===== src/rtl/hazard_stall_controller_if.sv =====
// Hazard/stall control bundle between the ID-stage decode and the sequencing controller.
// Optional perf counter signals appear when HAZARD_PERF_CNT_EN is defined.
interface hazard_stall_controller_if;
  logic [4:0]  ID_Rs;
  logic [4:0]  ID_Rt;
  logic        ID_UsesRt;
  logic        ID_MultiCycle;
  logic        EX_MemRead;
  logic [4:0]  EX_Rt;
  logic        EX_BranchTaken;
  logic        ExtStall;
  logic        PCWrite;
  logic        IF_ID_Write;
  logic        IF_ID_Flush;
  logic        ID_EX_Bubble;
  logic        ID_EX_Hold;
  logic        Busy;
`ifdef HAZARD_PERF_CNT_EN
  logic [31:0] StallCycles;
  logic [31:0] FlushCount;
`endif

  modport master (
    output ID_Rs, ID_Rt, ID_UsesRt, ID_MultiCycle, EX_MemRead, EX_Rt,
           EX_BranchTaken, ExtStall,
`ifdef HAZARD_PERF_CNT_EN
    input  StallCycles, FlushCount,
`endif
    input  PCWrite, IF_ID_Write, IF_ID_Flush, ID_EX_Bubble, ID_EX_Hold, Busy
  );

  modport slave (
    input  ID_Rs, ID_Rt, ID_UsesRt, ID_MultiCycle, EX_MemRead, EX_Rt,
           EX_BranchTaken, ExtStall,
`ifdef HAZARD_PERF_CNT_EN
    output StallCycles, FlushCount,
`endif
    output PCWrite, IF_ID_Write, IF_ID_Flush, ID_EX_Bubble, ID_EX_Hold, Busy
  );
endinterface


===== src/rtl/hazard_stall_controller.sv =====
// ID/EX sequencing controller: load-use stalls, taken-branch flushes, mult/div occupancy.
// Define HAZARD_PERF_CNT_EN to add saturating StallCycles/FlushCount counters.
module hazard_stall_controller #(
  parameter int MULDIV_LATENCY = 4
) (
  input logic                       Clk,
  input logic                       Reset,
  hazard_stall_controller_if.slave  bus
);
  typedef enum logic {RUN, MD_BUSY} state_t;

  localparam bit         MD_EN   = (MULDIV_LATENCY > 1);
  localparam logic [3:0] MD_LOAD = 4'(MULDIV_LATENCY - 1);

  state_t     state;
  logic [3:0] md_cnt;
  logic       lu;
  logic       pc_write, ifid_write, ifid_flush, idex_bubble, idex_hold, busy;

  assign lu = bus.EX_MemRead && (bus.EX_Rt != 5'd0) &&
              ((bus.EX_Rt == bus.ID_Rs) || (bus.ID_UsesRt && (bus.EX_Rt == bus.ID_Rt)));

  // ExtStall freezes everything; a branch kills the ID mult/div before it can issue.
  always_ff @(posedge Clk or posedge Reset) begin
    if (Reset) begin
      state  <= RUN;
      md_cnt <= '0;
    end else if (!bus.ExtStall) begin
      case (state)
        RUN: begin
          if (!bus.EX_BranchTaken && !lu && bus.ID_MultiCycle && MD_EN) begin
            state  <= MD_BUSY;
            md_cnt <= MD_LOAD;
          end
        end
        MD_BUSY: begin
          if (md_cnt <= 4'd1) begin
            state  <= RUN;
            md_cnt <= '0;
          end else begin
            md_cnt <= md_cnt - 4'd1;
          end
        end
        default: begin
          state  <= RUN;
          md_cnt <= '0;
        end
      endcase
    end
  end

  always_comb begin
    pc_write    = 1'b1;
    ifid_write  = 1'b1;
    ifid_flush  = 1'b0;
    idex_bubble = 1'b0;
    idex_hold   = 1'b0;
    busy        = (state == MD_BUSY);
    if (Reset) begin
      pc_write    = 1'b0;
      ifid_write  = 1'b0;
      ifid_flush  = 1'b1;
      idex_bubble = 1'b1;
      busy        = 1'b0;
    end else if (bus.ExtStall) begin
      pc_write   = 1'b0;
      ifid_write = 1'b0;
      idex_hold  = 1'b1;
    end else if (state == MD_BUSY) begin
      pc_write   = 1'b0;
      ifid_write = 1'b0;
      idex_hold  = 1'b1;
    end else if (bus.EX_BranchTaken) begin
      ifid_flush  = 1'b1;
      idex_bubble = 1'b1;
    end else if (lu) begin
      pc_write    = 1'b0;
      ifid_write  = 1'b0;
      idex_bubble = 1'b1;
    end
  end

  assign bus.PCWrite      = pc_write;
  assign bus.IF_ID_Write  = ifid_write;
  assign bus.IF_ID_Flush  = ifid_flush;
  assign bus.ID_EX_Bubble = idex_bubble;
  assign bus.ID_EX_Hold   = idex_hold;
  assign bus.Busy         = busy;

`ifdef HAZARD_PERF_CNT_EN
  logic [31:0] stall_cycles, flush_count;

  always_ff @(posedge Clk or posedge Reset) begin
    if (Reset) begin
      stall_cycles <= '0;
      flush_count  <= '0;
    end else begin
      if (!pc_write && (stall_cycles != 32'hFFFF_FFFF)) stall_cycles <= stall_cycles + 32'd1;
      if (ifid_flush && (flush_count != 32'hFFFF_FFFF)) flush_count <= flush_count + 32'd1;
    end
  end

  assign bus.StallCycles = stall_cycles;
  assign bus.FlushCount  = flush_count;
`endif
endmodule


===== src/flat_wrapper.sv =====
// flat-port wrapper written by rule: the top's interface ports become plain ports
module hazard_stall_controller_flat 
#(
  parameter int MULDIV_LATENCY = 4
)
  (Clk, Reset, bus_ID_Rs, bus_ID_Rt, bus_ID_UsesRt, bus_ID_MultiCycle, bus_EX_MemRead, bus_EX_Rt, bus_EX_BranchTaken, bus_ExtStall, bus_PCWrite, bus_IF_ID_Write, bus_IF_ID_Flush, bus_ID_EX_Bubble, bus_ID_EX_Hold, bus_Busy);
  hazard_stall_controller_if bus_i ();
  input logic Clk;
  input logic Reset;
  input wire logic [$bits(bus_i.ID_Rs)-1:0] bus_ID_Rs;
  input wire logic [$bits(bus_i.ID_Rt)-1:0] bus_ID_Rt;
  input wire logic [$bits(bus_i.ID_UsesRt)-1:0] bus_ID_UsesRt;
  input wire logic [$bits(bus_i.ID_MultiCycle)-1:0] bus_ID_MultiCycle;
  input wire logic [$bits(bus_i.EX_MemRead)-1:0] bus_EX_MemRead;
  input wire logic [$bits(bus_i.EX_Rt)-1:0] bus_EX_Rt;
  input wire logic [$bits(bus_i.EX_BranchTaken)-1:0] bus_EX_BranchTaken;
  input wire logic [$bits(bus_i.ExtStall)-1:0] bus_ExtStall;
  output wire logic [$bits(bus_i.PCWrite)-1:0] bus_PCWrite;
  output wire logic [$bits(bus_i.IF_ID_Write)-1:0] bus_IF_ID_Write;
  output wire logic [$bits(bus_i.IF_ID_Flush)-1:0] bus_IF_ID_Flush;
  output wire logic [$bits(bus_i.ID_EX_Bubble)-1:0] bus_ID_EX_Bubble;
  output wire logic [$bits(bus_i.ID_EX_Hold)-1:0] bus_ID_EX_Hold;
  output wire logic [$bits(bus_i.Busy)-1:0] bus_Busy;
  assign bus_i.ID_Rs = bus_ID_Rs;
  assign bus_i.ID_Rt = bus_ID_Rt;
  assign bus_i.ID_UsesRt = bus_ID_UsesRt;
  assign bus_i.ID_MultiCycle = bus_ID_MultiCycle;
  assign bus_i.EX_MemRead = bus_EX_MemRead;
  assign bus_i.EX_Rt = bus_EX_Rt;
  assign bus_i.EX_BranchTaken = bus_EX_BranchTaken;
  assign bus_i.ExtStall = bus_ExtStall;
  assign bus_PCWrite = bus_i.PCWrite;
  assign bus_IF_ID_Write = bus_i.IF_ID_Write;
  assign bus_IF_ID_Flush = bus_i.IF_ID_Flush;
  assign bus_ID_EX_Bubble = bus_i.ID_EX_Bubble;
  assign bus_ID_EX_Hold = bus_i.ID_EX_Hold;
  assign bus_Busy = bus_i.Busy;
  hazard_stall_controller #(.MULDIV_LATENCY(MULDIV_LATENCY)) u_core (.Clk(Clk), .Reset(Reset), .bus(bus_i));
endmodule

===== config.mk =====
export PLATFORM = asap7
export DESIGN_NAME = hazard_stall_controller_flat
export DESIGN_NICKNAME = d
export VERILOG_FILES = /design/src/rtl/hazard_stall_controller_if.sv /design/src/rtl/hazard_stall_controller.sv /design/src/flat_wrapper.sv
export SDC_FILE = /design/constraint.sdc
export NUM_CORES = 1
export LEC_CHECK = 0
export BUFFER_PORTS_ARGS = -buffer_cell BUFx2_ASAP7_75t_R
export CORE_MARGIN = 1.5
export CORE_UTILIZATION = 40
export CORNER = TC
export DETAILED_ROUTE_END_ITERATION = 10
export HOLD_SLACK_MARGIN = 3.0
export PLACE_DENSITY = 0.69
export SYNTH_ARGS = -nofsm -noshare
export SYNTH_HDL_FRONTEND = slang
export SYNTH_SLANG_ARGS = --single-unit
export TNS_END_PERCENT = 10

===== constraint.sdc =====
# times in ps, capacitances in fF
create_clock -name Clk -period 360 [get_ports Clk]
set_clock_uncertainty 5 [all_clocks]
set_input_delay 36 -clock Clk [delete_from_list [all_inputs] [get_ports Clk]]
set_output_delay 36 -clock Clk [all_outputs]
set_load 10 [all_outputs]

==> flow_summary_export.csv, run 1 <==
group,metric,value,unit
timing,finalHoldViolations,0,
logic_synthesis,yosysTopAreaCellShare,23.9,%
critical_path,crit_family,"compound AO/OA/AOI/OAI gates",
logic_synthesis,ys_ff_latch,5,
critical_path,critPathKind,"in2out",
finish,fin_nets,119,
clocking,h-tree-depth,1,
finish,regArea,1.90,um2
pwr,p_leak,7.61,nW
pwr,peakVddDrop,0.00338,V
detailed_routing,wl,166,um
floorplanning,die_h,7.45,um
placement,port_buffers,27,
timing,fin_crit,284,ps
pwr,p_int,0.0639,mW
detailed_routing,wl_per_cell,1.30,um
logic_synthesis,synthCells,62,
critical_path,crit_top_cell,"BUFx2",
pwr,swShare,43.8,%
critical_path,worst-path-buf-inv,2,
detailed_routing,routed_via_density,5.30,
critical_path,worst_setup_path_end_kind,"output port",
critical_path,required,319,ps
finish,fillers,112,
timing,drv_slew,0,
placement,gp_congestion,0.499,
timing,holdWs,11.3,ps
floorplanning,io_pins,28,
timing,max_freq,3530,MHz
pwr,power.share.clock,15.2,%
pwr,p_total,0.114,mW
detailed_routing,drc,0,
logic_synthesis,yosysWarnings,1,
critical_path,critPathSlowestCell,"AND5x2",
finish,multi_input_comb_area,5.51,um2
floorplanning,dieWidth,7.45,um
finish,syn2layout_area_growth,41.6,%
grt,grt_pass1_vias,707,
logic_synthesis,netlist_top_cells_area,"DFFASRHQNx1, AO21x1, XNOR2x1, XNOR2x2, OA21x2",
critical_path,cp_max_fo,6,
grt,gr-usage-all-layers,3.88,%
timing,slew_headroom,81.8,%
critical_path,crit_chain,"BUFx2 -> XNOR2x1 -> AND5x2 -> AO31x2 -> NAND2x2 -> OA211x2 -> BUFx2",
clocking,cts.clk_slew.worst_paths,11,ps
finish,antenna_cells,0,
logic_synthesis,synth_area,7.92,um2
logic_synthesis,synth_cell_types,23,
pwr,power.density,10100,nW/um2
clocking,ctsHoldBuffers,0,
finish,final_area,11.2,um2
critical_path,critPathMaxStageDelay,42,ps
placement,place_area,10.9,um2
finish,layout-drive-gt1-share,51.0,%
logic_synthesis,synthArstFlopShare,100,%
grt,grt_overflow,0,
timing,fin_setup_tns,0,ps
floorplanning,core_region_area,19.1,um2
clocking,cts_sinks,5,
pwr,seqPwrFrac,27.4,%
critical_path,cp.arrival,243,ps
clocking,cts_buffers,3,
grt,grt_max_degree,7,
timing,finalCritPeriodShare,78.8,%
clocking,cts_tree,"done",
detailed_routing,drtAntennaViolNets,0,
detailed_routing,first_iter_violations,7,
clocking,root_buffer,"BUFx2",
logic_synthesis,synth.yosys.seq_area_share,23.9,%
logic_synthesis,yosysTopAreaCell,"DFFASRHQNx1",
timing,rsz0062_at_grt,"false",
timing,worst_pin_slew,58.4,ps
clocking,clockBufferDepth,2,
worst_hold_path,hp-class,"in2async",
grt,grt_pass1_wl,289,um
logic_synthesis,yosys_most_used_dff,"DFFASRHQNx1",
placement,dp_hpwl,150,um
clocking,cts_resized,0,
finish,final_cell_mix,"BUFx2, INVx1, AO21x1",
finish,fin_util,58.6,%
floorplanning,rows,16,
status,outcome,"finished, final reports clean",
clocking,cts_setup_buffers,0,
pwr,combPwrFrac,57.5,%
job,cap_violations,0,
logic_synthesis,avgSynthCellArea,0.128,um2
pwr,p_sw,0.0498,mW
finish,final_common_cell,"BUFx2",
detailed_routing,firstDrtPassIters,2,
detailed_routing,vias,679,
floorplanning,start_util,41.4,%
timing,setup_violations,0,
floorplanning,dieArea,55.5,um2
critical_path,timing.critical_path.from_type,"input port",
clocking,clk_latency,35,ps
-- layout make-up --
cell class,count,area share [%]
sequential,5,16.9
timing repair buffer,27,17.6
multi-input combinational,46,49.2
tie,5,1.95
inverter,9,3.51
clock buffer,4,2.60
tap,32,8.32
-- registers in the layout (all words and copies together) (netlist names) --
register	count
u_core.state	1
u_core.md_cnt	4
-- worst paths after layout --
path	start	endpoint	slack, ps	cells after the start
max	bus_EX_Rt[0]	bus_PCWrite	76	7
min	Reset	u_core.state	11	2
max reg2reg	u_core.md_cnt[0]	u_core.md_cnt[2]	143	5
min reg2reg	u_core.md_cnt[3]	u_core.md_cnt[3]	59	1
max in group asynchronous	Reset	u_core.md_cnt[0]	324	2
min in group Clk	bus_ID_MultiCycle	u_core.md_cnt[0]	37	3
-- layer usage --
metal | wire length (um) | global-route usage (%) | vias up | part of all wire (%)
M7 | 0 | 0 | - | 0
M1 | - | - | 271 | -
M6 | 0 | 0 | 0 | 0
M3 | 68 | 6.78 | 45 | 41
M4 | 19 | 2.46 | 16 | 11
M2 | 65 | 7.55 | 347 | 39
M5 | 12 | 2.43 | 0 | 7.2
-- power by group through the flow --
stage                     combinational, mW  clock (mW)  sequential [mW]
after CTS                            0.0655      0.0176           0.0311
final                                0.0653      0.0172           0.0311
after global routing                 0.0680      0.0187           0.0317
after floorplan                      0.0529           0           0.0304
after global placement               0.0654           0           0.0314
after detailed placement             0.0653           0           0.0313
-- synthesized netlist by cell type, drive strengths merged, types with 2 or more instances --
cell type and instances:
AO21 9, INV 9, XNOR2 8, DFFASRHQN 5
AND3 4, OA21 4, NOR2 3, AND2 2
AND4 2, AOI21 2, OA211 2, OR2 2
-- cells by family after synthesis --
kind of cell / after synthesis / synth area share [%]
buffers and inverters: 10 / 5.89
AO/OA/AOI/OAI: 19 / 26.5
other: 1 / 0.552
XOR/XNOR: 9 / 19.0
flip-flops: 5 / 23.9
AND/OR/NAND/NOR: 18 / 24.1
-- per-stage QoR --
stage / instances / setup slack [ps]
2_1_floorplan: 66 / 76.1
3_3_place_gp: 124 / 78.0
3_5_place_dp: 124 / 77.0
4_1_cts: 128 / 77.0
5_1_grt: 128 / 72.4
6_report: 128 / 76.4
-- worst register-to-register path, stage delays in order (launching register included) --
cell and delay [ps]:
DFFASRHQNx1 70, INVx1 21, OR5x1 44, AO21x1 26, AND4x1 22, AOI21x1 13
No activity file was read; power rests on OpenSTA's default activity.
==> run 2, diff against run 1 <==
- PLACE_DENSITY: 0.69 -> 0.71
- clock period: 360 -> 240 ps (I/O delays scaled with it)
==> flow_summary_export.csv, run 2 (same netlist as run 1, synthesis figures left out) <==
group,metric,value,unit
grt,gr-usage-all-layers,4.13,%
grt,grt_pass1_vias,720,
clocking,cts_buffers,3,
pwr,peakVddDrop,0.00541,V
finish,fin_nets,127,
clocking,root_buffer,"BUFx2",
finish,final_common_cell,"BUFx2",
finish,layout-drive-gt1-share,55.8,%
pwr,power.share.clock,13.9,%
finish,final_cell_mix,"BUFx2, INVx1, BUFx3",
placement,port_buffers,27,
floorplanning,dieWidth,7.45,um
placement,dp_hpwl,157,um
timing,max_freq,4210,MHz
pwr,combPwrFrac,64.6,%
detailed_routing,routed_via_density,5.13,
detailed_routing,drtAntennaViolNets,0,
critical_path,required,211,ps
floorplanning,start_util,41.4,%
critical_path,timing.critical_path.from_type,"input port",
clocking,cts_tree,"done",
worst_hold_path,hp-class,"in2async",
pwr,p_total,0.186,mW
placement,gp_congestion,0.497,
detailed_routing,m2Wirelength,70,um
critical_path,critPathKind,"in2out",
critical_path,worst_setup_path_end_kind,"output port",
floorplanning,core_region_area,19.1,um2
critical_path,cp.arrival,209,ps
grt,grt_max_degree,7,
detailed_routing,m3_length,78,um
detailed_routing,m4_length,15,um
critical_path,rr_worst_depth,5,
pwr,power.density,14900,nW/um2
clocking,clk_latency,35,ps
detailed_routing,drc,0,
finish,top_register,"u_core.md_cnt",
pwr,seqPwrFrac,21.5,%
detailed_routing,first_iter_violations,7,
timing,timing.final.ws_setup,2.42,ps
clocking,cts.clk_slew.worst_paths,12,ps
timing,rsz0062_at_grt,"true",
detailed_routing,firstDrtPassIters,2,
placement,dp_worst_setup_slack,-11.1,ps
critical_path,r2r-start,"u_core.md_cnt[1]",
pwr,p_int,0.109,mW
clocking,cts_sinks,5,
pwr,swShare,41.4,%
detailed_routing,wl,179,um
floorplanning,rows,16,
critical_path,cp_max_fo,2,
timing,setup_violations,0,
finish,syn2layout_area_growth,57.1,%
finish,largest_register_ffs,4,
clocking,clockBufferDepth,2,
grt,grt_overflow,0,
job,cap_violations,0,
status,outcome,"finished, final reports clean",
timing,fin_crit,238,ps
timing,finalCritPeriodShare,99.0,%
critical_path,regToRegSetupSlack,33,ps
floorplanning,io_pins,28,
timing,drv_slew,0,
grt,grt_pass1_wl,309,um
finish,antenna_cells,0,
floorplanning,die_h,7.45,um
timing,finalHoldViolations,0,
clocking,h-tree-depth,1,
pwr,p_leak,9.79,nW
floorplanning,dieArea,55.5,um2
pwr,p_sw,0.0769,mW
detailed_routing,wl_per_cell,1.32,um
timing,slew_headroom,84.0,%
detailed_routing,vias,698,
finish,reg.largest.list,"u_core.md_cnt x4, u_core.state x1",
timing,worst_pin_slew,51.2,ps
critical_path,reg2reg_to,"u_core.md_cnt[0]",
-- run 2: cell count changes in the layout (fill, tap and decap cells not counted) --
cell | previous run | this run
AO21x2 | 0 | 1
BUFx6f | 0 | 3
AO21x1 | 9 | 8
BUFx3 | 0 | 9
BUFx2 | 31 | 24
BUFx12f | 0 | 1
BUFx4f | 0 | 2
-- run 2: worst max-delay path: stages --
cell and delay (ps):
BUFx6f 13, XNOR2x2 28, AND5x2 40, AO31x2 29
NAND2x2 10, OA211x2 36, BUFx6f 26
-- run 2: power groups by stage --
stage	combinational (mW)	clock, mW	sequential [mW]
2_1_floorplan	0.0803	0	0.0456
3_3_place_gp	0.114	0	0.0405
3_5_place_dp	0.115	0	0.0406
4_1_cts	0.119	0.0260	0.0401
5_1_grt	0.125	0.0280	0.0408
6_report	0.120	0.0258	0.0400
-- run 2: cell type report --
cell class	instances	area [um2]
flip-flops and latches	5	1.90
well taps	32	0.933
tie cells	5	0.219
multi-input cells	46	5.53
fillers	126	6.69
repair buffers	35	3.18
clock buffers	4	0.292
inverters	9	0.394
-- run 2: worst max path at each step --
stage          cells past startpoint         start  slack, ps              end
3_5_place_dp                       7  bus_EX_Rt[2]        -11  bus_IF_ID_Write
5_1_grt                            7  bus_EX_Rt[1]         -2  bus_IF_ID_Write
6_report                           7  bus_EX_Rt[1]          2  bus_IF_ID_Write
3_3_place_gp                       7  bus_EX_Rt[2]         -9  bus_IF_ID_Write
2_1_floorplan                      6  bus_EX_Rt[3]        -11      bus_PCWrite
4_1_cts                            7  bus_EX_Rt[0]          1  bus_IF_ID_Write
-- run 2: repair_timing --
| action | CTS | global route |
|---|---|---|
| hold buffers | 1 | 0 |
| setup buffers | 1 | 0 |
| hold endpoints to repair | 5 | 0 |
| setup endpoints to repair | 3 | 3 |
| pin swaps | 5 | 7 |
| gates resized for setup | 10 | 9 |
-- run 2: routing by layer --
metal | up-vias | GRT usage [%] | part of all wire (%)
M1 | 290 | - | -
M2 | 356 | 8.92 | 39
M3 | 39 | 7.33 | 44
M4 | 13 | 1.88 | 8.4
M5 | 0 | 2.21 | 7.8
M6 | 0 | 0 | 0
M7 | - | 0 | 0
-- run 2: stage by stage --
step                      area (um2)  cells  utilization [%]  TNS (ps)  hold WS (ps)
final                           12.4    136             65.0         0          16.3
after detailed placement        11.5    130             59.9     -31.9          35.9
after CTS                       12.1    136             63.3         0          16.1
after global placement          11.5    130             59.9     -27.9          35.7
after global routing            12.4    136             65.0     -3.96          16.9
after floorplan                 8.15     66                -     -10.8          9.58
